### config.mk
export PLATFORM = ihp-sg13g2
export DESIGN_NAME = pipe_stage_reg
export DESIGN_NICKNAME = d
export VERILOG_FILES = /design/src/rtl/pipe_pkg.sv /design/src/rtl/pipe_cnt_sat.sv /design/src/rtl/pipe_stage_reg.sv
export SDC_FILE = /design/constraint.sdc
export NUM_CORES = 1
export LEC_CHECK = 0
export BUFFER_PORTS_ARGS = -buffer_cell sg13g2_buf_1
export CORE_MARGIN = 20
export CORE_UTILIZATION = 23
export DETAILED_ROUTE_END_ITERATION = 12
export PLACE_DENSITY = 0.45
export SETUP_SLACK_MARGIN = 0.2
export SLEW_MARGIN = 20
export SYNTH_ARGS = -nofsm -noshare
export SYNTH_HDL_FRONTEND = slang
export SYNTH_SLANG_ARGS = --single-unit
### constraint.sdc
create_clock -name clk -period 1.5 [get_ports clk]
set_input_delay 0.3 -clock clk [delete_from_list [all_inputs] [get_ports clk]]
set_output_delay 0.3 -clock clk [all_outputs]
set_load 0.1 [all_outputs]
### src/rtl/pipe_pkg.sv
// Shared definitions for the handshaked pipeline stage register:
// occupancy states and the default ID/EX control and data bundle layout.
package pipe_pkg;

    typedef enum logic [1:0] {
        EMPTY = 2'd0,
        ONE   = 2'd1,
        TWO   = 2'd2
    } pipe_state_e;

    // Default control bundle bit positions (ID/EX)
    localparam int PIPE_CTRL_W        = 11;
    localparam int CTRL_ALUSRC        = 0;
    localparam int CTRL_BRANCH        = 1;
    localparam int CTRL_JUMP          = 2;
    localparam int CTRL_ALUCTL_LO     = 3;
    localparam int CTRL_ALUCTL_HI     = 5;
    localparam int CTRL_MEMRD         = 6;
    localparam int CTRL_MEMWR         = 7;
    localparam int CTRL_REGWR         = 8;
    localparam int CTRL_RESSRC_LO     = 9;
    localparam int CTRL_RESSRC_HI     = 10;

    localparam logic [PIPE_CTRL_W-1:0] PIPE_CTRL_BUBBLE = '0;

    // Default data bundle field offsets (ID/EX): Rs2, Rs1, Rd, Imm, RD2, RD1, PC+4, PC
    localparam int PIPE_DATA_W        = 175;
    localparam int DATA_RS2_LO        = 0;
    localparam int DATA_RS1_LO        = 5;
    localparam int DATA_RD_LO         = 10;
    localparam int DATA_IMM_LO        = 15;
    localparam int DATA_RD2_LO        = 47;
    localparam int DATA_RD1_LO        = 79;
    localparam int DATA_PC4_LO        = 111;
    localparam int DATA_PC_LO         = 143;

endpackage

### src/rtl/pipe_cnt_sat.sv
// Saturating up-counter used for the stage's performance-debug counters.
// Counts one per cycle while inc is high and sticks at all-ones.
module pipe_cnt_sat #(
    parameter int W = 16
) (
    input  logic         clk,
    input  logic         reset,
    input  logic         inc,
    output logic [W-1:0] cnt
);

    logic [W-1:0] cnt_q;
    logic [W-1:0] cnt_d;

    always_ff @(posedge clk) begin
        if (!reset) begin
            cnt_q <= '0;
        end else begin
            cnt_q <= cnt_d;
        end
    end

    always_comb begin
        cnt_d = cnt_q;
        if (inc && (cnt_q != {W{1'b1}})) begin
            cnt_d = cnt_q + 1'b1;
        end
    end

    assign cnt = cnt_q;

endmodule

### src/rtl/pipe_stage_reg.sv
// Handshaked pipeline stage register with optional skid slot, synchronous
// flush to a bubble, and saturating bubble/flush counters.
module pipe_stage_reg
    import pipe_pkg::*;
#(
    parameter int                DATA_W      = PIPE_DATA_W,
    parameter int                CTRL_W      = PIPE_CTRL_W,
    parameter logic [CTRL_W-1:0] CTRL_BUBBLE = CTRL_W'(PIPE_CTRL_BUBBLE),
    parameter bit                SKID        = 1'b1,
    parameter int                CNT_W       = 16
) (
    input  logic              clk,
    input  logic              reset,
    input  logic              flush,
    input  logic              in_valid,
    output logic              in_ready,
    input  logic [DATA_W-1:0] in_data,
    input  logic [CTRL_W-1:0] in_ctrl,
    output logic              out_valid,
    input  logic              out_ready,
    output logic [DATA_W-1:0] out_data,
    output logic [CTRL_W-1:0] out_ctrl,
    output logic [CNT_W-1:0]  bubble_cnt,
    output logic [CNT_W-1:0]  flush_cnt
);

    pipe_state_e       state_q, state_d;
    logic [DATA_W-1:0] mData_q, mData_d;
    logic [CTRL_W-1:0] mCtrl_q, mCtrl_d;
    logic [DATA_W-1:0] sData_q, sData_d;
    logic [CTRL_W-1:0] sCtrl_q, sCtrl_d;

    logic accept;
    logic drain;
    logic bubbleInc;
    logic flushInc;

    always_ff @(posedge clk) begin
        if (!reset) begin
            state_q <= EMPTY;
            mData_q <= '0;
            mCtrl_q <= CTRL_BUBBLE;
            sData_q <= '0;
            sCtrl_q <= CTRL_BUBBLE;
        end else begin
            state_q <= state_d;
            mData_q <= mData_d;
            mCtrl_q <= mCtrl_d;
            sData_q <= sData_d;
            sCtrl_q <= sCtrl_d;
        end
    end

    assign accept = in_valid && in_ready;
    assign drain  = out_valid && out_ready;

    // Emptied slots are rewritten as bubbles so out_* reads as a NOP when idle.
    always_comb begin
        state_d = state_q;
        mData_d = mData_q;
        mCtrl_d = mCtrl_q;
        sData_d = sData_q;
        sCtrl_d = sCtrl_q;
        if (flush) begin
            state_d = EMPTY;
            mData_d = '0;
            mCtrl_d = CTRL_BUBBLE;
            sData_d = '0;
            sCtrl_d = CTRL_BUBBLE;
        end else begin
            unique case (state_q)
                EMPTY: begin
                    if (accept) begin
                        state_d = ONE;
                        mData_d = in_data;
                        mCtrl_d = in_ctrl;
                    end
                end
                ONE: begin
                    if (accept && drain) begin
                        mData_d = in_data;
                        mCtrl_d = in_ctrl;
                    end else if (accept && SKID) begin
                        state_d = TWO;
                        sData_d = in_data;
                        sCtrl_d = in_ctrl;
                    end else if (drain) begin
                        state_d = EMPTY;
                        mData_d = '0;
                        mCtrl_d = CTRL_BUBBLE;
                    end
                end
                TWO: begin
                    if (drain) begin
                        state_d = ONE;
                        mData_d = sData_q;
                        mCtrl_d = sCtrl_q;
                        sData_d = '0;
                        sCtrl_d = CTRL_BUBBLE;
                    end
                end
                default: begin
                    state_d = EMPTY;
                end
            endcase
        end
    end

    always_comb begin
        out_valid = (state_q != EMPTY);
        out_data  = mData_q;
        out_ctrl  = mCtrl_q;
        if (SKID) begin
            in_ready = (state_q != TWO);
        end else begin
            in_ready = (state_q == EMPTY) || out_ready;
        end
    end

    assign bubbleInc = out_ready && !out_valid;
    assign flushInc  = flush && (state_q != EMPTY);

    pipe_cnt_sat #(.W(CNT_W)) uBubbleCnt (
        .clk   (clk),
        .reset (reset),
        .inc   (bubbleInc),
        .cnt   (bubble_cnt)
    );

    pipe_cnt_sat #(.W(CNT_W)) uFlushCnt (
        .clk   (clk),
        .reset (reset),
        .inc   (flushInc),
        .cnt   (flush_cnt)
    );

endmodule

==> results.sh, run 1 <==
export IMPL_viasPerCell=5.680
export IMPL_layout_common_cells="buf_1 (565), tiehi (406), dfrbpq_1 (383)"
export IMPL_synth_simple_area_share_pct=13.77
export IMPL_n_fill_cell=9729
export IMPL_max_slew_margin_rel_pct=81.06
export IMPL_dr_pass1_iters=4
export IMPL_grt_pass1_wl_um=139700
export IMPL_worstMarginPinSlew_ns=0.4749
export IMPL_synth_top_cell_area_share_pct=57.82
export IMPL_cpPeakStageDelay_ns=0.22
export IMPL_critical_path_class="reg2reg"
export IMPL_ys_seq_area_share_pct=57.82
export IMPL_drt_wl_total_um=95610
export IMPL_fmax_ghz=0.7804
export IMPL_dp_cells=2891
export IMPL_p_total_mw=27.47
export IMPL_dp_hpwl_um=77760
export IMPL_slew_viol_final=0
export IMPL_start_kind="flop"
export IMPL_die_x_um=426.8
export IMPL_cts_buffers=60
export IMPL_synth_area_leaders="dfrbpq_1 (58%), a21oi_1 (10%), nand3b_1 (6.9%)"
export IMPL_grt_usage_pct=6.612
export IMPL_drv_fanout=0
export IMPL_final_setup_tns_ns=0
export IMPL_place_gp_congestion=0.5598
export IMPL_die_h_um=426.8
export IMPL_wire_per_inst_um=32.11
export IMPL_synth_comb_area_leader="compound AO/OA/AOI/OAI gates"
export IMPL_yosys_mux_area_fraction_pct=0.7384
export IMPL_ant_nets=0
export IMPL_drive_gt1_share_pct=12.09
export IMPL_clkTransAtPathRegs_ns=0.03
export IMPL_clockRootBuffer="buf_16"
export IMPL_rsz0062_at_grt="true"
export IMPL_synth_warnings=1
export IMPL_synth_xor_area_share_pct=0.08439
export IMPL_grt_ovfl_total=0
export IMPL_cp_arrival_ns=1.46
export IMPL_hold_class="in2reg"
export IMPL_critPathMaxFanout=8
export IMPL_taps=0
export IMPL_whs_ns=0.1830
export IMPL_clock_path_buffers=3
export IMPL_crit_path_end_kind="flop"
export IMPL_port_buffers=410
export IMPL_skew_ns=0.009467
export IMPL_cellLeakagePower_nw=6541
export IMPL_hold_buffers=0
export IMPL_synth_seq_cells=406
export IMPL_nets=3165
export IMPL_grt_max_degree=9
export IMPL_num_vias=16920
export IMPL_final_common_cell="buf_1"
export IMPL_cts_sinks=406
export IMPL_wl_metal4_um=689
export IMPL_htreeDepth=3
export IMPL_grt_pass1_vias=17960
export IMPL_drc=0
export IMPL_final_cells=2978
export IMPL_synth_avg_cell_area_um2=18.11
export IMPL_wl_metal3_um=43480
export IMPL_synth_cells=1900
export IMPL_crit_chain="mux2_1 > mux2_2 > buf_8 > buf_8 > buf_16 > buf_8 > o21ai_1 > a21oi_2"
export IMPL_synth_area_leader_cell="dfrbpq_1"
export IMPL_hold_violations=0
export IMPL_synth_compound_area_share_pct=21.56
export IMPL_dieArea_mm2=0.1821
export IMPL_rows=101
export IMPL_wirelength_metal2_um=51440
export IMPL_synthToLayoutAreaGrowth_pct=36.31
export IMPL_ir_worst_vdd_v=0.01118
export IMPL_finalCritPeriodShare_pct=85.42
export IMPL_finalSetupViolations=0
export IMPL_io_pins=411
export IMPL_num_antenna_cells=0
export IMPL_cp_common_cell="buf_8"
export IMPL_syn_area_mm2=0.03441
export IMPL_p_per_area_mw_per_mm2=585.7
export IMPL_antenna_found_initial=0
export IMPL_synth_ff_type="dfrbpq_1"
export IMPL_status="completed"
export IMPL_crit_required_ns=1.67
export IMPL_core_area_mm2=0.1475
export IMPL_netlist_cell_type_count=32
export IMPL_cts_tree="built"
export IMPL_max_cap_violations=0
export IMPL_cpMaxStageDelayCell="dfrbpq_2"
export IMPL_first_iter_violations=729
export IMPL_start_util_pct=23.32
export IMPL_fin_crit_ns=1.281
export IMPL_clk_latency_ns=0.30
cells in the mapped netlist (2+ instances only):
master and instances:
or2_1 2, and2_1 13, nor4_1 7, mux2_1 14, inv_1 15, inv_2 2
buf_4 4, a221oi_1 3, nor2_1 22, dfrbpq_1 406, nand4_1 10, a21oi_1 389
nand2_1 201, buf_8 17, nand3b_1 187, nor2_2 2, buf_1 66, xnor2_1 2
nand3_1 7, a21o_1 3, a22oi_1 187, nand2b_1 3, o21ai_1 196, nor2b_1 3
nor3_2 3, buf_2 114, and3_1 6, nor3_1 12
metrics by stage:
step	instance area (µm²)	utilization, %	setup slack (ns)
after detailed placement	42150	28.57	-0.3171
after global routing	46900	31.79	0.1227
final	46900	31.79	0.2187
after CTS	45790	31.04	0.1690
after global placement	42090	28.53	-0.03052
after floorplan	37390	-	0.1861
logic make-up after synthesis:
kind of cell	after synthesis
DFF	406
other	1
buffers and inverters	218
muxes	14
AOI/OAI and AO/OA	778
xor gates and xnor gates	2
and+or+nand+nor	481
report_power, final:
part / total, mW / internal [mW] / switching, mW
registers: 15.1 / 15.0 / 0.112
clock network: 9.73 / 6.30 / 3.43
logic: 2.61 / 0.781 / 1.83
sequential cells by signal, indices dropped and copies added (netlist names):
register        count
sData_q           175
state_q             2
out_data          175
out_ctrl           11
uFlushCnt.cnt      16
sCtrl_q            11
uBubbleCnt.cnt     16
cell type report:
type	instances	area, µm²	area share, %
clock inverters	1	7.258	0.01547
repair buffers	808	8422	17.96
flip-flops and latches	406	19930	42.50
multi-input cells	1275	12530	26.72
clock buffers	65	2948	6.287
tie cells	406	2947	6.283
inverters	17	112.5	0.2399
worst max-delay path, delay by kind of cell, from the launching register on:
kind                   cells  cell delay [ns]
muxes                      2             0.37
buffers and inverters      4             0.38
AOI/OAI and AO/OA          2             0.18
DFF                        1             0.22
routing by layer:
metal | share of wire, % | GRT usage, % | up-vias
Metal1 | - | - | 8964
Metal2 | 54 | 15.92 | 7826
Metal3 | 45 | 10.98 | 125
Metal4 | 0.72 | 0 | 0
Metal5 | 0 | 0 | -
repair_timing:
| item | 4_1_cts | 5_1_grt |
|---|---|---|
| hold endpoints to repair | 0 | 0 |
| gates resized for setup | 95 | 136 |
| setup buffers | 13 | 8 |
| pin swaps | 14 | 39 |
| endpoints found under the setup margin | 231 | 287 |
path summary, 6_finish.rpt:
path,from,to,slack (ns),cells after the start
setup / recovery,state_q[0],out_data[103],0.22,8
hold / removal,in_data[1],sData_q[1],0.18,3
setup reg to reg,state_q[0],out_data[103],0.22,8
hold reg to reg,sCtrl_q[6],sCtrl_q[6],0.31,2
(Power assumes the default switching activity.)
==> inputs of run 2 (changes only) <==
- CORE_MARGIN: 20 -> 25
- CORE_UTILIZATION: 23 -> 25
- PLACE_DENSITY: 0.45 -> 0.48
- RECOVER_POWER: default -> 50
==> results.sh, run 2 (synthesized netlist as in run 1, its figures left out) <==
export IMPL_taps=0
export IMPL_critPathMaxFanout=8
export IMPL_antenna_found_initial=0
export IMPL_cts_buffers=60
export IMPL_num_vias=17120
export IMPL_cpPeakStageDelay_ns=0.25
export IMPL_cp_top_family="buffers and inverters"
export IMPL_finalCoreUtilization_pct=33.72
export IMPL_final_common_cell="buf_1"
export IMPL_grt_ovfl_total=0
export IMPL_drv_fanout=0
export IMPL_htreeDepth=3
export IMPL_fin_crit_ns=1.339
export IMPL_start_util_pct=25.36
export IMPL_ant_nets=0
export IMPL_p_per_area_mw_per_mm2=596.2
export IMPL_cts_tree="built"
export IMPL_max_cap_violations=0
export IMPL_grt_pass1_wl_um=140300
export IMPL_first_iter_violations=814
export IMPL_drc=0
export IMPL_layout_common_cells="buf_1 (618), tiehi (406), a21oi_1 (388)"
export IMPL_clock_path_buffers=3
export IMPL_die_x_um=421.0
export IMPL_nets=3147
export IMPL_grt_max_degree=9
export IMPL_dr_pass1_iters=5
export IMPL_whs_ns=0.1848
export IMPL_die_h_um=421.0
export IMPL_grt_usage_pct=6.880
export IMPL_finalSetupViolations=0
export IMPL_dieArea_mm2=0.1772
export IMPL_place_gp_congestion=0.5675
export IMPL_cellLeakagePower_nw=5842
export IMPL_start_kind="flop"
export IMPL_rows=97
export IMPL_viasPerCell=5.782
export IMPL_skew_ns=0.008693
export IMPL_cp_arrival_ns=1.51
export IMPL_wire_per_inst_um=32.46
export IMPL_max_slew_margin_rel_pct=80.81
export IMPL_crit_path_end_kind="flop"
export IMPL_crit_required_ns=1.68
export IMPL_fmax_ghz=0.7470
export IMPL_dp_hpwl_um=79070
export IMPL_worstMarginPinSlew_ns=0.4811
export IMPL_grt_pass1_vias=18210
export IMPL_ir_worst_vdd_v=0.01663
export IMPL_core_area_mm2=0.1357
export IMPL_rsz0062_at_grt="true"
export IMPL_synthToLayoutAreaGrowth_pct=32.99
export IMPL_status="completed"
export IMPL_cpMaxStageDelayCell="dfrbpq_1"
export IMPL_num_antenna_cells=0
export IMPL_drt_wl_total_um=96090
export IMPL_clk_latency_ns=0.30
export IMPL_critical_path_class="reg2reg"
export IMPL_slew_viol_final=0
export IMPL_hold_violations=0
export IMPL_n_fill_cell=8859
export IMPL_drive_gt1_share_pct=9.189
export IMPL_io_pins=411
export IMPL_port_buffers=410
export IMPL_clkTransAtPathRegs_ns=0.03
export IMPL_cp_buffers_inverters=4
export IMPL_clockRootBuffer="buf_16"
export IMPL_hold_class="in2reg"
export IMPL_cts_sinks=406
export IMPL_crit_chain="mux2_1 > mux2_2 > buf_8 > buf_16 > buf_2 > buf_1 > o21ai_1 > a21oi_1"
export IMPL_finalCritPeriodShare_pct=89.25
==> run 2: worst paths after layout <==
kind              slack (ns)                to  depth (start not counted)             start
setup / recovery        0.16     out_data[167]                          8        state_q[0]
hold / removal          0.18      sData_q[153]                          3      in_data[153]
setup reg to reg        0.16     out_data[167]                          8        state_q[0]
hold reg to reg         0.31  uFlushCnt.cnt[5]                          2  uFlushCnt.cnt[5]
==> run 2: per-stage QoR <==
stage               instances  setup slack [ns]  setup TNS [ns]  instance area, µm²  power (mW)
floorplan                2305            0.1861               0               37390       16.79
global placement         2876          -0.01861        -0.06367               42090       17.58
detailed placement       2882           -0.1787          -2.733               42130       17.59
CTS                      2953            0.1899               0               45250       27.36
global route             2960           0.07636               0               45760       28.04
finish                   2960            0.1613               0               45760       27.28
==> run 2: final cells by class <==
type                    instances  area (µm²)  area share (%)
inverters                      17       105.2          0.2300
clock inverters                 1       7.258         0.01586
tie cells                     406        2947           6.439
flip-flops and latches        406       19930           43.54
multi-input cells            1275       12460           27.23
clock buffers                  65        2948           6.443
repair buffers                790        7365           16.09
==> run 2: layer usage <==
layer / up-vias / global-route usage [%] / wire length (µm)
Metal5: - / 0 / 0
Metal2: 7984 / 16.07 / 49650
Metal4: 0 / 0.06117 / 1412
Metal3: 199 / 11.77 / 45030
Metal1: 8933 / - / -
==> run 2: repair_timing <==
item | in CTS | in global routing
pin swaps | 0 | 29
endpoints found under the setup margin | 202 | 269
gates resized for setup | 35 | 132
setup buffers | 5 | 7
hold buffers | 0 | 0
==> run 2: tightest hold or removal path, cell delays in order <==
cell and delay, ns:
buf_1 0.06, nand2_1 0.03, a21oi_1 0.05
==> run 2: power by group <==
part           switching (mW)  internal [mW]  total [mW]
Combinational            1.79          0.643        2.43
Sequential              0.113           15.0        15.1
Clock                    3.42           6.30        9.72
==> inputs of run 3 (changes only) <==
- ABC_AREA: default -> 1
==> results.sh, run 3 <==
export IMPL_clk_latency_ns=0.30
export IMPL_port_buffers=410
export IMPL_place_gp_congestion=0.5705
export IMPL_synth_seq_cells=406
export IMPL_slew_viol_final=0
export IMPL_finalCritPeriodShare_pct=101.7
export IMPL_worstMarginPinSlew_ns=0.5334
export IMPL_gr_usage_metal4_pct=0.002366
export IMPL_fin_crit_ns=1.526
export IMPL_grt_use_metal3_pct=11.80
export IMPL_whs_ns=0.1957
export IMPL_dr_pass1_iters=5
export IMPL_dp_hpwl_um=80150
export IMPL_start_util_pct=25.13
export IMPL_clkTransAtPathRegs_ns=0.03
export IMPL_rsz0062_at_grt="true"
export IMPL_start_kind="flop"
export IMPL_drt_wl_total_um=100900
export IMPL_p_sw_mw=5.797
export IMPL_synth_top_cell_area_share_pct=58.71
export IMPL_swShare_pct=20.52
export IMPL_grt_pass1_vias=18720
export IMPL_grt_max_degree=9
export IMPL_crit_required_ns=1.68
export IMPL_rows=97
export IMPL_grt_use_metal2_pct=17.21
export IMPL_wirelength_metal2_um=54720
export IMPL_top_usage_layer="Metal2"
export IMPL_io_pins=411
export IMPL_viasPerCell=5.601
export IMPL_synth_avg_cell_area_um2=16.93
export IMPL_critPathMaxFanout=6
export IMPL_layout_common_cells="buf_1 (618), tiehi (406), dfrbpq_1 (395)"
export IMPL_final_common_cell="buf_1"
export IMPL_synth_warnings=1
export IMPL_die_x_um=418.2
export IMPL_ant_nets=0
export IMPL_syn_area_mm2=0.03388
export IMPL_netlist_cell_type_count=23
export IMPL_htreeDepth=3
export IMPL_internal_power_mw=22.44
export IMPL_max_slew_margin_rel_pct=78.73
export IMPL_p_comb_share_pct=11.5
export IMPL_p_seq_share_pct=53.9
export IMPL_yosys_top_cells_count="a21oi_1 (440), dfrbpq_1 (406), nand2_1 (286)"
export IMPL_p_total_mw=28.25
export IMPL_fmax_ghz=0.6555
export IMPL_wl_metal4_um=1152
export IMPL_core_area_mm2=0.1348
export IMPL_multi_input_area_mm2=0.01374
export IMPL_hold_class="in2reg"
export IMPL_grt_ovfl_total=0
export IMPL_drv_fanout=0
export IMPL_dp_cells=3018
export IMPL_first_iter_violations=840
export IMPL_num_vias=17720
export IMPL_cp_arrival_ns=1.70
export IMPL_synth_area_leaders="dfrbpq_1 (59%), a21oi_1 (12%), nand2_1 (6.1%)"
export IMPL_cpMaxStageDelayCell="dfrbpq_2"
export IMPL_drive_gt1_share_pct=22.66
export IMPL_hold_violations=0
export IMPL_grt_pass1_wl_um=144700
export IMPL_cts_sinks=406
export IMPL_cpPeakStageDelay_ns=0.18
export IMPL_violations="setup timing"
export IMPL_wl_metal3_um=45000
export IMPL_wire_per_inst_um=31.89
export IMPL_ir_worst_vdd_v=0.01489
export IMPL_status="finished with violations"
export IMPL_clock_path_buffers=3
export IMPL_cp_common_cell="nor3_2"
export IMPL_skew_ns=0.007959
export IMPL_fin_ws_ns=-0.02553
export IMPL_die_h_um=418.2
export IMPL_max_cap_violations=0
export IMPL_final_setup_tns_ns=-0.06065
export IMPL_grt_usage_pct=7.132
export IMPL_cellLeakagePower_nw=5560
export IMPL_ys_seq_area_share_pct=58.71
export IMPL_antenna_found_initial=0
export IMPL_cts_buffers=60
export IMPL_synth_ff_type="dfrbpq_1"
export IMPL_crit_chain="nand2_2 > nor3_2 > nand4_1 > buf_2 > nor3_2 > nand4_1 > nor3_2 > nand3_1 > buf_4 > buf_2 > buf_8 > nand3_1 > a21oi_1"
export IMPL_finalSetupViolations=5
export IMPL_cts_tree="built"
export IMPL_crit_path_end_kind="flop"
export IMPL_taps=0
export IMPL_yosysMostFrequentCell="a21oi_1"
export IMPL_num_antenna_cells=0
export IMPL_dieArea_mm2=0.1748
export IMPL_clockRootBuffer="buf_16"
export IMPL_finalCoreUtilization_pct=37.83
export IMPL_nets=3351
export IMPL_n_fill_cell=8529
export IMPL_pwr_share_clk_pct=34.6
export IMPL_final_cells=3164
export IMPL_synthToLayoutAreaGrowth_pct=50.51
export IMPL_critical_path_class="reg2reg"
export IMPL_synth_cells=2001
export IMPL_seqCellArea_mm2=0.01991
export IMPL_synth_area_leader_cell="dfrbpq_1"
export IMPL_drc=0
export IMPL_p_per_area_mw_per_mm2=553.8
[run 3: worst paths after layout]
kind / from / to / slack [ns] / cells after the start
max: uFlushCnt.cnt[1] / uFlushCnt.cnt[13] / -0.03 / 13
min reg2reg: sData_q[59] / sData_q[59] / 0.30 / 2
max reg2reg: uFlushCnt.cnt[1] / uFlushCnt.cnt[13] / -0.03 / 13
min: in_data[126] / out_data[126] / 0.20 / 3
[run 3: logic make-up (layout without fill, tap and decap cells)]
logic type             count (synthesis)  after routing  synth area share, %
buffers and inverters                227            985                5.040
other                                  1            406              0.02142
AND/OR/NAND/NOR                      577            577                14.00
flip-flops                           406            406                58.71
XOR/XNOR                              22             22               0.9426
AO/OA/AOI/OAI                        768            768                21.29
[run 3: layout make-up]
cell class,instances,area share [%]
Sequential cell,406,39.04
Multi-Input combinational cell,1367,26.94
Timing Repair Buffer,890,22.02
Clock buffer,65,5.781
Tie cell,406,5.778
Inverter,29,0.4340
Clock inverter,1,0.01423
[run 3: repair_timing]
item / CTS / global route
gates cloned: 0 / 0
endpoints found under the setup margin: 397 / 387
gates resized for setup: 148 / 631
pin swaps: 30 / 182
hold buffers: 0 / 0
setup buffers: 33 / 47
[run 3: stage by stage]
step                cell area, µm²  worst slack, ns
floorplan                    36870          -0.3692
global placement             42230          0.01372
detailed placement           42270          -0.1991
CTS                          46410         0.003547
global route                 51000          -0.1360
finish                       51000         -0.02553
[run 3: power groups by stage]
stage / Sequential [mW] / Clock (mW) / Combinational [mW]
final: 15.2 / 9.76 / 3.26
after global routing: 15.2 / 10.3 / 3.50
after CTS: 15.2 / 9.89 / 2.81
after detailed placement: 15.3 / 0 / 2.71
after global placement: 15.3 / 0 / 2.70
after floorplan: 16.2 / 0 / 0.799
[run 3: routing by layer]
layer	vias up	part of all wire, %
Metal1	9331	-
Metal3	191	45
Metal2	8197	54
Metal5	-	0.0089
Metal4	4	1.1
[run 3: worst max-delay path, delay by kind of cell (launching register included)]
family          cells  cell delay (ns)
simple gates        8             0.78
buf+inv             4             0.38
flops               1             0.18
compound gates      1             0.06
